$ cat config.mk
export PLATFORM = ihp-sg13g2
export DESIGN_NAME = axis_bram_capture
export DESIGN_NICKNAME = d
export VERILOG_FILES = /design/src/rtl/axis_bram_capture.sv
export SDC_FILE = /design/constraint.sdc
export NUM_CORES = 1
export LEC_CHECK = 0
export BUFFER_PORTS_ARGS = -buffer_cell sg13g2_buf_2
export CORE_MARGIN = 20
export CORE_UTILIZATION = 47
export DETAILED_ROUTE_END_ITERATION = 8
export GPL_ROUTABILITY_DRIVEN = 0
export PLACE_DENSITY = 0.89
export SLEW_MARGIN = 20
export SYNTH_ARGS = -nofsm -noshare
export SYNTH_HDL_FRONTEND = slang
export SYNTH_SLANG_ARGS = --single-unit
$ cat constraint.sdc
create_clock -name aclk -period 1 [get_ports aclk]
set_input_delay 0.2 -clock aclk [delete_from_list [all_inputs] [get_ports aclk]]
set_output_delay 0.2 -clock aclk [all_outputs]
set_load 0.02 [all_outputs]
$ cat src/rtl/axis_bram_capture.sv
// AXI4-Stream sink that captures one armed frame into a BRAM write port.
// Optional: define BRAM_CAPTURE_SYNC_EN to align capture to the next frame start.
module axis_bram_capture #(
    parameter int DATA_WIDTH = 24,
    parameter int ADDR_WIDTH = 12
) (
    input  logic                        aclk,
    input  logic                        aresetn,
    input  logic                        arm,
    input  logic [ADDR_WIDTH-1:0]       depth,
    input  logic [DATA_WIDTH-1:0]       s_axis_tdata,
    input  logic                        s_axis_tvalid,
    input  logic                        s_axis_tlast,
    output logic                        s_axis_tready,
    output logic [DATA_WIDTH-1:0]       bram_wrdata,
    output logic [ADDR_WIDTH-1:0]       bram_addr,
    output logic [(DATA_WIDTH+7)/8-1:0] bram_we,
    output logic                        bram_en,
    output logic                        bram_clk,
    output logic                        busy,
    output logic                        done,
    output logic [ADDR_WIDTH:0]         beat_count
);

    localparam int WE_W = (DATA_WIDTH + 7) / 8;
    localparam logic [ADDR_WIDTH:0] CNT_ONE = {{ADDR_WIDTH{1'b0}}, 1'b1};

    typedef enum logic [1:0] {
        S_IDLE,
        S_WAIT_SOF,
        S_CAPTURE,
        S_DONE
    } state_t;

`ifdef BRAM_CAPTURE_SYNC_EN
    localparam state_t ARM_STATE = S_WAIT_SOF;
`else
    localparam state_t ARM_STATE = S_CAPTURE;
`endif

    state_t                 state_q, state_d;
    logic                   tready_q, tready_d;
    logic                   busy_q, busy_d;
    logic                   done_q, done_d;
    logic                   en_q, en_d;
    logic [WE_W-1:0]        we_q, we_d;
    logic [DATA_WIDTH-1:0]  wrdata_q, wrdata_d;
    logic [ADDR_WIDTH-1:0]  addr_q, addr_d;
    logic [ADDR_WIDTH:0]    count_q, count_d;
    logic [ADDR_WIDTH-1:0]  depth_q, depth_d;
    logic                   accept;
    logic                   final_beat;

    assign accept     = s_axis_tvalid & tready_q;
    assign final_beat = s_axis_tlast | (count_q == {1'b0, depth_q});

    // Next-state: arm restarts from anywhere, accepted beats fill BRAM
    always_comb begin
        state_d  = state_q;
        done_d   = done_q;
        en_d     = 1'b0;
        we_d     = '0;
        wrdata_d = wrdata_q;
        addr_d   = addr_q;
        count_d  = count_q;
        depth_d  = depth_q;
        if (arm) begin
            state_d = ARM_STATE;
            count_d = '0;
            done_d  = 1'b0;
            depth_d = depth;
        end else begin
            case (state_q)
`ifdef BRAM_CAPTURE_SYNC_EN
                S_WAIT_SOF: begin
                    if (accept && s_axis_tlast) begin
                        state_d = S_CAPTURE;
                    end
                end
`endif
                S_CAPTURE: begin
                    if (accept) begin
                        wrdata_d = s_axis_tdata;
                        addr_d   = count_q[ADDR_WIDTH-1:0];
                        we_d     = '1;
                        en_d     = 1'b1;
                        count_d  = count_q + CNT_ONE;
                        if (final_beat) begin
                            state_d = S_DONE;
                            done_d  = 1'b1;
                        end
                    end
                end
                default: ;
            endcase
        end
        tready_d = (state_d == S_WAIT_SOF) || (state_d == S_CAPTURE);
        busy_d   = tready_d;
    end

    // State and registered outputs
    always_ff @(posedge aclk or negedge aresetn) begin
        if (!aresetn) begin
            state_q  <= S_IDLE;
            tready_q <= 1'b0;
            busy_q   <= 1'b0;
            done_q   <= 1'b0;
            en_q     <= 1'b0;
            we_q     <= '0;
            wrdata_q <= '0;
            addr_q   <= '0;
            count_q  <= '0;
            depth_q  <= '0;
        end else begin
            state_q  <= state_d;
            tready_q <= tready_d;
            busy_q   <= busy_d;
            done_q   <= done_d;
            en_q     <= en_d;
            we_q     <= we_d;
            wrdata_q <= wrdata_d;
            addr_q   <= addr_d;
            count_q  <= count_d;
            depth_q  <= depth_d;
        end
    end

    assign s_axis_tready = tready_q;
    assign bram_wrdata   = wrdata_q;
    assign bram_addr     = addr_q;
    assign bram_we       = we_q;
    assign bram_en       = en_q;
    assign bram_clk      = aclk;
    assign busy          = busy_q;
    assign done          = done_q;
    assign beat_count    = count_q;

endmodule

$ cat ihp-sg13g2_excerpts/config.mk
# Some lines of ihp-sg13g2/config.mk
# The design's config.mk overrides what is set with ?=.
export DONT_USE_CELLS += \
sg13g2_lgcp_1 \
sg13g2_sighold \
sg13g2_slgcp_1 \
sg13g2_dfrbp_2
export CORE_MARGIN ?= 17.5
export PLACE_DENSITY ?= 0.65
export MIN_ROUTING_LAYER    ?= Metal2
export MAX_ROUTING_LAYER    ?= Metal5
$ cat ihp-sg13g2_excerpts/tech.lef
# Some lines of ihp-sg13g2/lef/sg13g2_tech.lef
LAYER Metal1
  TYPE ROUTING ;
  DIRECTION HORIZONTAL ;
  PITCH 0.42 ;
  WIDTH 0.16 ;
END Metal1
LAYER Metal2
  TYPE ROUTING ;
  DIRECTION VERTICAL ;
  PITCH 0.48 ;
  WIDTH 0.20 ;
END Metal2
LAYER Metal3
  TYPE ROUTING ;
  DIRECTION HORIZONTAL ;
  PITCH 0.42 ;
  WIDTH 0.20 ;
END Metal3
LAYER Metal4
  TYPE ROUTING ;
  DIRECTION VERTICAL ;
  PITCH 0.48 ;
  WIDTH 0.20 ;
END Metal4
LAYER Metal5
  TYPE ROUTING ;
  DIRECTION HORIZONTAL ;
  PITCH 0.42 ;
  WIDTH 0.20 ;
END Metal5
# Some lines of ihp-sg13g2/lef/sg13g2_stdcell.lef
SITE CoreSite
  CLASS CORE ;
  SIZE 0.48 BY 3.78 ;
END CoreSite
$ cat ihp-sg13g2_excerpts/setRC.tcl
# Some lines of ihp-sg13g2/setRC.tcl
# kohm/um and pF/um, for estimates until the routed wires are extracted.
set_layer_rc -layer Metal2 -resistance 2.53519E-03 -capacitance 1.69121E-04
set_layer_rc -layer Metal3 -resistance 1.54329E-03 -capacitance 1.82832E-04
set_layer_rc -layer Metal4 -resistance 6.31424E-04 -capacitance 1.66454E-04
set_layer_rc -layer Metal5 -resistance 6.84051E-04 -capacitance 8.57431E-05
set_wire_rc -signal -resistance 2.07259E-03 -capacitance 1.73072E-04
set_wire_rc -clock -resistance 2.48603E-03 -capacitance 1.44812E-04
$ cat ihp-sg13g2_excerpts/cells.lib
/* Parts of the Liberty data used for synthesis and timing (excerpt, values as in the source).
   Cells: for some kinds of gate, the type with the most total area after synthesis of run 1.
   Everything else is left out. */
/* ihp-sg13g2/lib/sg13g2_stdcell_typ_1p20V_25C.lib */
library (sg13g2_stdcell_typ_1p20V_25C) {
  delay_model : table_lookup;
  capacitive_load_unit (1,pf);
  leakage_power_unit : "1pW";
  time_unit : "1ns";
  voltage_unit : "1V";
  input_threshold_pct_fall : 50;
  input_threshold_pct_rise : 50;
  nom_temperature : 25;
  nom_voltage : 1.2;
  output_threshold_pct_fall : 50;
  output_threshold_pct_rise : 50;
  slew_lower_threshold_pct_fall : 20;
  slew_lower_threshold_pct_rise : 20;
  slew_upper_threshold_pct_fall : 80;
  slew_upper_threshold_pct_rise : 80;
  operating_conditions (sg13g2_stdcell_typ_1p20V_25C) {
    process : 1;
    temperature : 25;
    voltage : 1.2;
  }
  cell (sg13g2_buf_16) {
    area : 45.36;
    cell_leakage_power : 1385.39;
    pin (X) {
      direction : "output";
      function : "A";
    }
    pin (A) {
      direction : "input";
      capacitance : 0.0170499;
    }
  }
  cell (sg13g2_dfrbpq_1) {
    area : 48.9888;
    cell_leakage_power : 510.516;
    pin (Q) {
      direction : "output";
      function : "IQ";
    }
    pin (CLK) {
      direction : "input";
      capacitance : 0.00276968;
    }
    pin (D) {
      direction : "input";
      capacitance : 0.00141962;
    }
    pin (RESET_B) {
      direction : "input";
      capacitance : 0.00508666;
    }
    ff (IQ,IQN) {
      clear : "RESET_B'";
      clocked_on : "CLK";
      next_state : "D";
    }
  }
  cell (sg13g2_mux2_1) {
    area : 18.144;
    cell_leakage_power : 246.339;
    pin (X) {
      direction : "output";
      function : "(!S*A0)+(S*A1)";
    }
    pin (A0) {
      direction : "input";
      capacitance : 0.00278055;
    }
    pin (A1) {
      direction : "input";
      capacitance : 0.00288461;
    }
    pin (S) {
      direction : "input";
      capacitance : 0.00505031;
    }
  }
  cell (sg13g2_xor2_1) {
    area : 14.5152;
    cell_leakage_power : 184.817;
    pin (X) {
      direction : "output";
      function : "(A^B)";
    }
    pin (A) {
      direction : "input";
      capacitance : 0.00574527;
    }
    pin (B) {
      direction : "input";
      capacitance : 0.00513561;
    }
  }
}
Cells and area after synthesis of run 1, for the excerpt's cell types
{ "synth_cells_by_type": {"columns": ["lib_cell", "n", "total_area_um2"], "rows": [
  ["dfrbpq_1", 66, 3233.3],
  ["mux2_1", 45, 816.5],
  ["xor2_1", 14, 203.2],
  ["buf_16", 4, 181.4],
  ["other types (24)", 87, 865.5],
  ["total", 216, 5299.9]
]} }

==> flow_metrics.py, run 1 <==
metrics = {
    "synthesis": {
        "syn-num-nets": 257,
        "ys_seq_area_share_pct": 61.0,
        "synth_seq_cells": 66,
        "syn_inst": 216,
        "ys_types": 28,
        "ys_warn_count": 1,
        "postSynthAreaPerCell_um2": 24.5,
        "synth_area_mm2": 0.00530,
    },
    "drt": {
        "vias": 2165,
        "metal4_length_um": 156,
        "vias_per_cell": 5.45,
        "dr_wl_metal3_um": 4390,
        "wire_per_inst_um": 27.4,
        "first_pass_iters": 4,
        "drt_iter0_drc": 88,
        "ant_nets": 0,
        "drcViolationCount": 0,
        "wl_metal2_um": 6340,
        "drt_wl_total_um": 10900,
    },
    "timing": {
        "slew_headroom_pct": 93.1,
        "finalClockSkew_ns": 0.00417,
        "drv_fanout": 1,
        "rsz0062_at_grt": "true",
        "fmax_mhz": 973,
        "fin_crit_sh_pct": 103,
        "worst_slack_ns": -0.0279,
        "hold_viol_final": 0,
        "tightest_slew_ns": 0.172,
        "tns_ns": -0.235,
        "final_max_slew_viol_count": 0,
        "period_needed_ns": 1.03,
        "setup_viol": 23,
    },
    "worst_hold_path": {
        "hold_class": "in -> reg",
    },
    "global_route": {
        "grt_pass1_vias": 2373,
        "grt_max_degree": 17,
        "grt_pass1_wl_um": 16800,
        "antenna_found_initial": 0,
        "grt_remaining_overflow": 0,
        "track_usage_pct": 7.19,
    },
    "placement": {
        "portBuffers": 97,
        "dp_cells": 354,
        "placed_area_mm2": 0.00650,
        "hpwl_um": 8540,
    },
    "worst_setup_path": {
        "crit_type": "reg -> reg",
        "crit_required_ns": 1.05,
        "path_max_fanout": 8,
        "start_kind": "flip-flop",
        "arrival_ns": 1.08,
        "end_kind": "flip-flop",
    },
    "run_status": {
        "violations": "fanout limit, setup timing",
        "status": "finished with violations",
    },
    "clocking": {
        "htree_levels": 4,
        "cts-root-buf": "buf_4",
        "hold_buffers": 0,
        "cts_made_buffers": 17,
        "clk_pin_slew_worst_paths_ns": 0.03,
        "cts_tree": "built",
        "clock_latency_ns": 0.17,
        "cts_buffer_depth": 2,
    },
    "floorplan": {
        "n_tap_cell": 0,
        "initial_utilization_pct": 49.2,
        "die-area_mm2": 0.0214,
        "die_y_um": 146,
        "core_area_mm2": 0.0108,
        "rows": 27,
        "die_x_um": 146,
        "io_pins": 98,
    },
    "final_layout": {
        "fin_util_pct": 67.5,
        "final_nets": 425,
        "fin_area_mm2": 0.00727,
        "antenna_cells": 0,
        "area_growth_pct": 37.2,
        "drive_gt1_share_pct": 40.6,
        "final_cells": 397,
    },
    "power": {
        "peakVddDrop_v": 0.0117,
        "power_density_mw_per_mm2": 969,
        "p_leak_nw": 286,
    },
    "flow_run": {
        "drv_cap": 0,
    },
}
layout by cell type, fill, tap and decap left out, drive strengths merged, types with 4 or more instances in the layout:
master / n
buf: 182
dfrbpq: 66
mux2: 50
inv: 18
xor2: 14
nor2: 10
o21ai: 10
a21oi: 10
or3: 6
nand4: 5
nand2: 4
and2: 4
synthesized netlist by cell type:
library cell / n / area (um^2)
a21o_1: 1 / 12.7
a21oi_1: 10 / 90.7
and2_1: 2 / 18.1
and2_2: 2 / 21.8
and4_1: 1 / 14.5
buf_1: 7 / 50.8
buf_16: 4 / 181
buf_2: 1 / 9.07
buf_4: 2 / 29.0
dfrbpq_1: 66 / 3230
inv_1: 5 / 27.2
mux2_1: 45 / 816
mux2_2: 5 / 99.8
nand2_1: 4 / 29.0
nand2b_1: 1 / 9.07
nand3_1: 3 / 27.2
nand4_1: 5 / 54.4
nor2_1: 10 / 72.6
nor2b_1: 2 / 18.1
nor2b_2: 1 / 12.7
nor3_1: 3 / 27.2
nor4_1: 2 / 21.8
o21ai_1: 10 / 90.7
or2_1: 1 / 9.07
or3_1: 6 / 76.2
or4_1: 1 / 14.5
xnor2_1: 2 / 29.0
xor2_1: 14 / 203
stage by stage:
| step | hold slack, ns | total power [W] | setup slack (ns) |
|---|---|---|---|
| after floorplan | 0.286 | 0.00450 | -0.00730 |
| after global placement | 0.276 | 0.00485 | -0.0971 |
| after detailed placement | 0.276 | 0.00488 | -0.127 |
| after CTS | 0.208 | 0.00707 | -0.0173 |
| after global routing | 0.203 | 0.00727 | -0.0778 |
| final | 0.220 | 0.00704 | -0.0279 |
timing repair:
action                                  CTS  global route
endpoints found under the hold margin     0             0
setup buffers                             8             4
endpoints found under the setup margin   42            46
resized for setup                         7            18
pin swaps                                 1             6
cell families (layout without fill, tap and decap cells):
kind of cell / after synthesis / count (layout) / share of synthesized area, %
flip-flops: 66 / 66 / 61.0
multiplexers: 50 / 50 / 17.3
AND/OR/NAND/NOR: 44 / 44 / 8.05
AO/OA/AOI/OAI: 21 / 21 / 3.66
buffers and inverters: 19 / 200 / 5.61
XOR/XNOR: 16 / 16 / 4.38
worst paths after layout:
| check | startpoint | endpoint | slack (ns) | cells after the start |
|---|---|---|---|---|
| max | busy | bram_addr[7] | -0.03 | 6 |
| min | s_axis_tdata[0] | bram_wrdata[0] | 0.22 | 2 |
| max reg2reg | busy | bram_addr[7] | -0.03 | 6 |
| min reg2reg | bram_wrdata[11] | bram_wrdata[11] | 0.31 | 1 |
| max in group asynchronous | aresetn | depth_q[9] | 0.43 | 3 |
| min in group asynchronous | aresetn | bram_wrdata[11] | 0.28 | 1 |
routing by layer:
metal	share of wire (%)	vias up	GRT usage (%)
Metal1	-	1161	-
Metal2	58	974	19.7
Metal3	40	30	10.2
Metal4	1.4	0	0.0862
Metal5	0	-	0
area by class of cell:
type	count	area [um^2]
inverter	5	27.2
multi-input combinational	131	1810
clock inverter	13	70.8
sequential	66	3250
clock buffer	20	446
timing repair buffer	162	1680
fill	474	3500
worst max-delay path, stage by stage (launching register included):
cell      delay, ns
dfrbpq_2       0.18
and2_1         0.12
and2_2         0.13
and2_2         0.13
buf_8          0.11
buf_16         0.08
mux2_2         0.16
flip-flops by register name, summed over array words and instances, names as in the netlist:
| register | count |
|---|---|
| beat_count | 13 |
| bram_addr | 12 |
| done | 1 |
| bram_wrdata | 24 |
| busy | 1 |
| depth_q | 12 |
| state_q | 2 |
| bram_we | 1 |
power breakdown:
group	total [W]	switching (W)	internal (W)
registers	0.00401	0.000105	0.00390
logic	0.000841	0.000386	0.000455
clock network	0.00220	0.000799	0.00140
total	0.00704	0.00129	0.00576
Note: power is estimated with default switching activity, not from simulation.
==> run 2, diff against run 1 <==
--- a/config.mk
+++ b/config.mk
@@ -5,12 +5,12 @@
 export SDC_FILE = /design/constraint.sdc
 export NUM_CORES = 1
 export LEC_CHECK = 0
-export BUFFER_PORTS_ARGS = -buffer_cell sg13g2_buf_2
 export CORE_MARGIN = 20
-export CORE_UTILIZATION = 47
+export CORE_UTILIZATION = 48
 export DETAILED_ROUTE_END_ITERATION = 8
+export DONT_BUFFER_PORTS = 1
 export GPL_ROUTABILITY_DRIVEN = 0
-export PLACE_DENSITY = 0.89
+export PLACE_DENSITY = 0.8
 export SLEW_MARGIN = 20
 export SYNTH_ARGS = -nofsm -noshare
 export SYNTH_HDL_FRONTEND = slang
==> run 2 against run 1 <==
The run ends with hold timing, fanout limit, setup timing unresolved. Final cell count decreased by 20%. Cell area decreased by 5.1%. Sequential cell count unchanged. Sequential power increased by 4%. First-iteration DRC count increased by 33%.
==> flow_metrics.py, run 2 (synthesized netlist as in run 1, its figures left out) <==
metrics = {
    "floorplan": {
        "die_y_um": 145,
        "rows": 27,
        "core_area_mm2": 0.0107,
        "io_pins": 98,
        "n_tap_cell": 0,
        "die-area_mm2": 0.0210,
        "initial_utilization_pct": 49.6,
        "die_x_um": 145,
    },
    "worst_setup_path": {
        "path_cells": "and2_1, nand4_1, buf_4, buf_8, o21ai_1, a21oi_2",
        "cp_num_cells": 6,
        "arrival_ns": 1.25,
        "path_max_fanout": 8,
        "crit_buf_inv": 2,
        "crit_required_ns": 1.21,
        "critical-path-top-delay-family": "simple AND/OR/NAND/NOR gates",
        "end_kind": "flip-flop",
        "start_kind": "flip-flop",
        "worstRegToRegCells": 6,
        "critical_path.max_stage_delay_ns": 0.20,
        "worst_path_max_delay_cell": "dfrbpq_2",
        "crit_type": "reg -> reg",
    },
    "placement": {
        "pre_cts_ws_ns": -0.0402,
        "portBuffers": 0,
        "hpwl_um": 6970,
        "placed_area_mm2": 0.00546,
    },
    "global_route": {
        "track_usage_pct": 6.83,
        "grt_max_degree": 45,
        "grt_pass1_wl_um": 15400,
        "grt_remaining_overflow": 0,
        "antenna_found_initial": 0,
        "grt_pass1_vias": 2016,
    },
    "drt": {
        "metal4_length_um": 73,
        "dr_wl_metal3_um": 4680,
        "first_pass_iters": 4,
        "drcViolationCount": 0,
        "drt_wl_total_um": 10900,
        "vias": 1938,
        "vias_per_cell": 6.11,
        "drt_iter0_drc": 117,
        "ant_nets": 0,
        "wire_per_inst_um": 34.3,
        "wl_metal2_um": 6110,
    },
    "timing": {
        "fin_crit_sh_pct": 104,
        "drv_fanout": 3,
        "tightest_slew_ns": 0.527,
        "hold_viol_final": 11,
        "whs_ns": -0.0718,
        "rsz0062_at_grt": "true",
        "worst_slack_ns": -0.0410,
        "setup_viol": 17,
        "slew_headroom_pct": 79.0,
        "final_max_slew_viol_count": 0,
        "finalClockSkew_ns": 0.00335,
        "period_needed_ns": 1.04,
        "fmax_mhz": 961,
    },
    "clocking": {
        "cts_buffer_depth": 2,
        "cts_made_buffers": 17,
        "clock_latency_ns": 0.33,
        "cts-root-buf": "buf_4",
        "clk_pin_slew_worst_paths_ns": 0.03,
        "cts_tree": "built",
        "clock_sinks": 66,
        "htree_levels": 4,
    },
    "flow_run": {
        "drv_cap": 0,
    },
    "final_layout": {
        "layout_commonest_cell": "dfrbpq_1",
        "fin_area_mm2": 0.00690,
        "final_nets": 346,
        "drive_gt1_share_pct": 19.6,
        "area_growth_pct": 30.2,
        "antenna_cells": 0,
        "final_cell_mix": "dfrbpq_1 (60), mux2_1 (45), dlygate4sd3_1 (44)",
        "largest_register_ffs": 24,
        "nFillCells": 465,
    },
    "power": {
        "peakVddDrop_v": 0.00751,
        "power_density_mw_per_mm2": 974,
        "p_leak_nw": 305,
    },
    "worst_hold_path": {
        "min_delay_path_depth": 1,
        "hold_class": "in -> reg",
    },
    "run_status": {
        "status": "finished with violations",
        "violations": "hold timing, fanout limit, setup timing",
    },
}
run 2: cell count changes in the layout (fill, tap and decap cells not counted), moves of 2 or more:
cell,before,now
buf_1,43,17
buf_2,108,10
buf_4,1,4
buf_8,25,20
dfrbpq_1,58,60
dfrbpq_2,8,6
dlygate4sd3_1,0,44
run 2: routing by layer:
layer	vias up	part of all wire, %	GRT usage [%]
Metal1	999	-	-
Metal2	920	56	17.5
Metal3	19	43	10.6
Metal4	0	0.67	0
Metal5	-	0	0
run 2: worst register-to-register path: cells and delay by family (launching register included):
family	cells	stage delay, ns
AOI/OAI and AO/OA	2	0.22
buffers and inverters	2	0.24
DFF	1	0.20
and+or+nand+nor	2	0.26
run 2: final cells by class:
type,instances,area [um^2],area share [%]
Clock buffer,17,392,5.68
Clock inverter,14,76.2,1.10
Inverter,5,27.2,0.394
Multi-Input combinational cell,131,1820,26.3
Sequential cell,66,3240,47.0
Timing Repair Buffer,84,1340,19.5
run 2: repair_timing:
action,in CTS,in global routing
endpoints found under the hold margin,70,16
gates resized for setup,14,19
setup buffers,2,0
pin swaps,10,4
hold buffers,37,7
setup endpoints to repair,35,68
run 2: report_power, final:
part	switching [W]	internal [W]	total, W
clock	0.000769	0.00125	0.00202
sequential	0.000274	0.00390	0.00417
combinational	0.000173	0.000361	0.000535
run 2: through the flow:
step                      cells  util (%)  hold slack (ns)  total power, W  setup TNS [ns]
after global routing        317      64.6          -0.0908         0.00692           -1.52
after CTS                   307      62.6          -0.0608         0.00668          -0.372
final                       317      64.6          -0.0718         0.00672          -0.277
after global placement      237      51.1            0.200         0.00454         -0.0160
after detailed placement    237      51.1            0.200         0.00455          -0.245
after floorplan             216         -            0.286         0.00450          -0.202
run 2: path summary, 6_finish.rpt:
check	startpoint	end	slack, ns
max	beat_count[0]	beat_count[4]	-0.04
min	arm	beat_count[0]	-0.07
max reg2reg	beat_count[0]	beat_count[4]	-0.04
min reg2reg	depth_q[6]	depth_q[6]	0.32
max in group asynchronous	aresetn	bram_wrdata[1]	0.08
min in group asynchronous	aresetn	bram_wrdata[9]	0.38
==> run 3, diff against run 2 <==
--- a/config.mk
+++ b/config.mk
@@ -5,12 +5,14 @@
 export SDC_FILE = /design/constraint.sdc
 export NUM_CORES = 1
 export LEC_CHECK = 0
+export CELL_PAD_IN_SITES_DETAIL_PLACEMENT = 0
+export CELL_PAD_IN_SITES_GLOBAL_PLACEMENT = 1
 export CORE_MARGIN = 20
-export CORE_UTILIZATION = 48
+export CORE_UTILIZATION = 45
 export DETAILED_ROUTE_END_ITERATION = 8
 export DONT_BUFFER_PORTS = 1
 export GPL_ROUTABILITY_DRIVEN = 0
-export PLACE_DENSITY = 0.8
+export PLACE_DENSITY = 0.88
 export SLEW_MARGIN = 20
 export SYNTH_ARGS = -nofsm -noshare
 export SYNTH_HDL_FRONTEND = slang
==> run 3 against run 2 <==
The flow still finishes with violations (hold timing, fanout limit, setup timing). Wire length down 1.8%. Power down 0.20%. Critical path type unchanged. First-iteration DRC count down 8.5%. Clock skew about the same. Fmax down 0.62%. Register-to-register slack about the same. Sequential power about the same. Setup slack worse by 0.0065 ns.
==> flow_metrics.py, run 3 (synthesized netlist as in run 1, its figures left out) <==
metrics = {
    "floorplan": {
        "initial_utilization_pct": 46.4,
        "die_x_um": 149,
        "core_area_mm2": 0.0114,
        "die-area_mm2": 0.0221,
        "die_y_um": 149,
        "n_tap_cell": 0,
        "io_pins": 98,
        "rows": 28,
    },
    "worst_setup_path": {
        "start_kind": "flip-flop",
        "critical_path.max_stage_delay_ns": 0.20,
        "crit_required_ns": 1.21,
        "r2r_start": "beat_count[1]",
        "crit_type": "reg -> reg",
        "worst_path_max_delay_cell": "dfrbpq_2",
        "path_cells": "and2_1, nand4_1, buf_4, buf_8, or3_1, a21oi_2",
        "worstSetupStartpoint": "beat_count[1]",
        "arrival_ns": 1.26,
        "path_max_fanout": 8,
        "end_kind": "flip-flop",
    },
    "global_route": {
        "grt_max_degree": 67,
        "grt_remaining_overflow": 0,
        "grt_pass1_wl_um": 15500,
        "track_usage_pct": 6.71,
        "grt_pass1_vias": 2073,
        "antenna_found_initial": 0,
    },
    "clocking": {
        "cts_tree": "built",
        "clock_sinks": 66,
        "cts_buffer_depth": 2,
        "cts_made_buffers": 17,
        "cts-root-buf": "buf_4",
        "clk_pin_slew_worst_paths_ns": 0.03,
        "htree_levels": 4,
        "clock_latency_ns": 0.33,
    },
    "timing": {
        "setup_viol": 22,
        "finalClockSkew_ns": 0.00301,
        "hold_viol_final": 11,
        "slew_headroom_pct": 79.8,
        "tns_ns": -0.297,
        "final_max_slew_viol_count": 0,
        "drv_fanout": 4,
        "fin_crit_sh_pct": 105,
        "fmax_mhz": 955,
        "tightest_slew_ns": 0.508,
        "whs_ns": -0.0754,
        "rsz0062_at_grt": "true",
        "period_needed_ns": 1.05,
        "worst_slack_ns": -0.0475,
    },
    "drt": {
        "drt_wl_total_um": 10700,
        "wire_per_inst_um": 32.5,
        "drcViolationCount": 0,
        "ant_nets": 0,
        "drt_iter0_drc": 107,
        "vias": 1968,
        "vias_per_cell": 6.00,
        "first_pass_iters": 4,
    },
    "placement": {
        "dp_cells": 239,
        "portBuffers": 0,
        "hpwl_um": 6920,
    },
    "run_status": {
        "status": "finished with violations",
        "violations": "hold timing, fanout limit, setup timing",
    },
    "power": {
        "p_total_w": 0.00671,
        "clkPwrFrac_pct": 30.0,
        "p_leak_nw": 348,
        "power_density_mw_per_mm2": 964,
        "p_seq_share_pct": 62.1,
        "peakVddDrop_v": 0.0102,
        "pwr-share-comb_pct": 7.9,
        "p_sw_w": 0.00120,
        "p_sw_share_pct": 17.9,
        "internal_power_w": 0.00551,
    },
    "worst_hold_path": {
        "hold_start": "arm",
        "hold_class": "in -> reg",
    },
    "final_layout": {
        "layout_commonest_cell": "dfrbpq_1",
        "fin_util_pct": 60.9,
        "drive_gt1_share_pct": 20.4,
        "final_cells": 328,
        "antenna_cells": 0,
        "nFillCells": 527,
        "final_cell_mix": "dfrbpq_1 (57), mux2_1 (45), dlygate4sd3_1 (44)",
        "area_growth_pct": 31.3,
        "final_nets": 357,
        "largest_register_ffs": 24,
    },
    "flow_run": {
        "drv_cap": 0,
    },
}
[run 3: changes by cell type in the layout (fill, tap and decap cells not counted), sizes merged]
| cell | delta |
|---|---|
| buf | +11 |
[run 3: per-stage QoR]
| stage | setup WS, ns | hold WS [ns] | area [um^2] |
|---|---|---|---|
| global placement | -0.0356 | 0.200 | 5440 |
| floorplan | -0.00730 | 0.286 | 5310 |
| CTS | -0.0273 | -0.0849 | 6620 |
| detailed placement | -0.0517 | 0.200 | 5440 |
| global route | -0.103 | -0.0893 | 6960 |
| finish | -0.0475 | -0.0754 | 6960 |
[run 3: power groups by stage]
| stage | combinational, W | clock [W] | sequential (W) |
|---|---|---|---|
| floorplan | 0.000309 | 0.0000410 | 0.00415 |
| global placement | 0.000320 | 0 | 0.00420 |
| detailed placement | 0.000332 | 0 | 0.00420 |
| CTS | 0.000433 | 0.00205 | 0.00417 |
| global route | 0.000572 | 0.00216 | 0.00420 |
| finish | 0.000533 | 0.00201 | 0.00416 |
[run 3: cell type report]
| type | instances | area (um^2) | share of cell area (%) |
|---|---|---|---|
| clock inverters | 14 | 76.2 | 1.10 |
| repair buffers | 95 | 1380 | 19.8 |
| clock buffers | 17 | 392 | 5.63 |
| inverters | 5 | 27.2 | 0.391 |
| multi-input cells | 131 | 1830 | 26.3 |
| flip-flops and latches | 66 | 3250 | 46.7 |
[run 3: critical path, delay by kind of cell (launching register included)]
family / cells / cell delay (ns)
AND/OR/NAND/NOR: 3 / 0.41
flip-flops: 1 / 0.20
AO/OA/AOI/OAI: 1 / 0.08
buffers and inverters: 2 / 0.24
[run 3: final timing paths]
path                                   end  slack [ns]  depth (start not counted)
setup / recovery             beat_count[6]       -0.05                          6
hold reg to reg                 depth_q[3]        0.33                          1
min in group asynchronous    bram_addr[11]        0.07                          1
max in group asynchronous  bram_wrdata[18]        0.17                          1
hold / removal               beat_count[5]       -0.08                          1
setup reg to reg             beat_count[6]       -0.05                          6
[run 3: timing repair]
action,CTS,global route
pin swaps,6,12
gates resized for setup,13,21
setup buffers,5,8
setup endpoints to repair,27,42
hold endpoints to repair,85,35
hold buffers,37,8
[run 3: routing by layer]
| layer | vias to the layer above | GRT usage (%) | share of wire, % | wire length [um] |
|---|---|---|---|---|
| Metal4 | 2 | 0.0213 | 0.86 | 92 |
| Metal2 | 915 | 18.3 | 59 | 6250 |
| Metal3 | 37 | 9.60 | 40 | 4320 |
| Metal1 | 1014 | - | - | - |
| Metal5 | - | 0 | 0.056 | 6 |
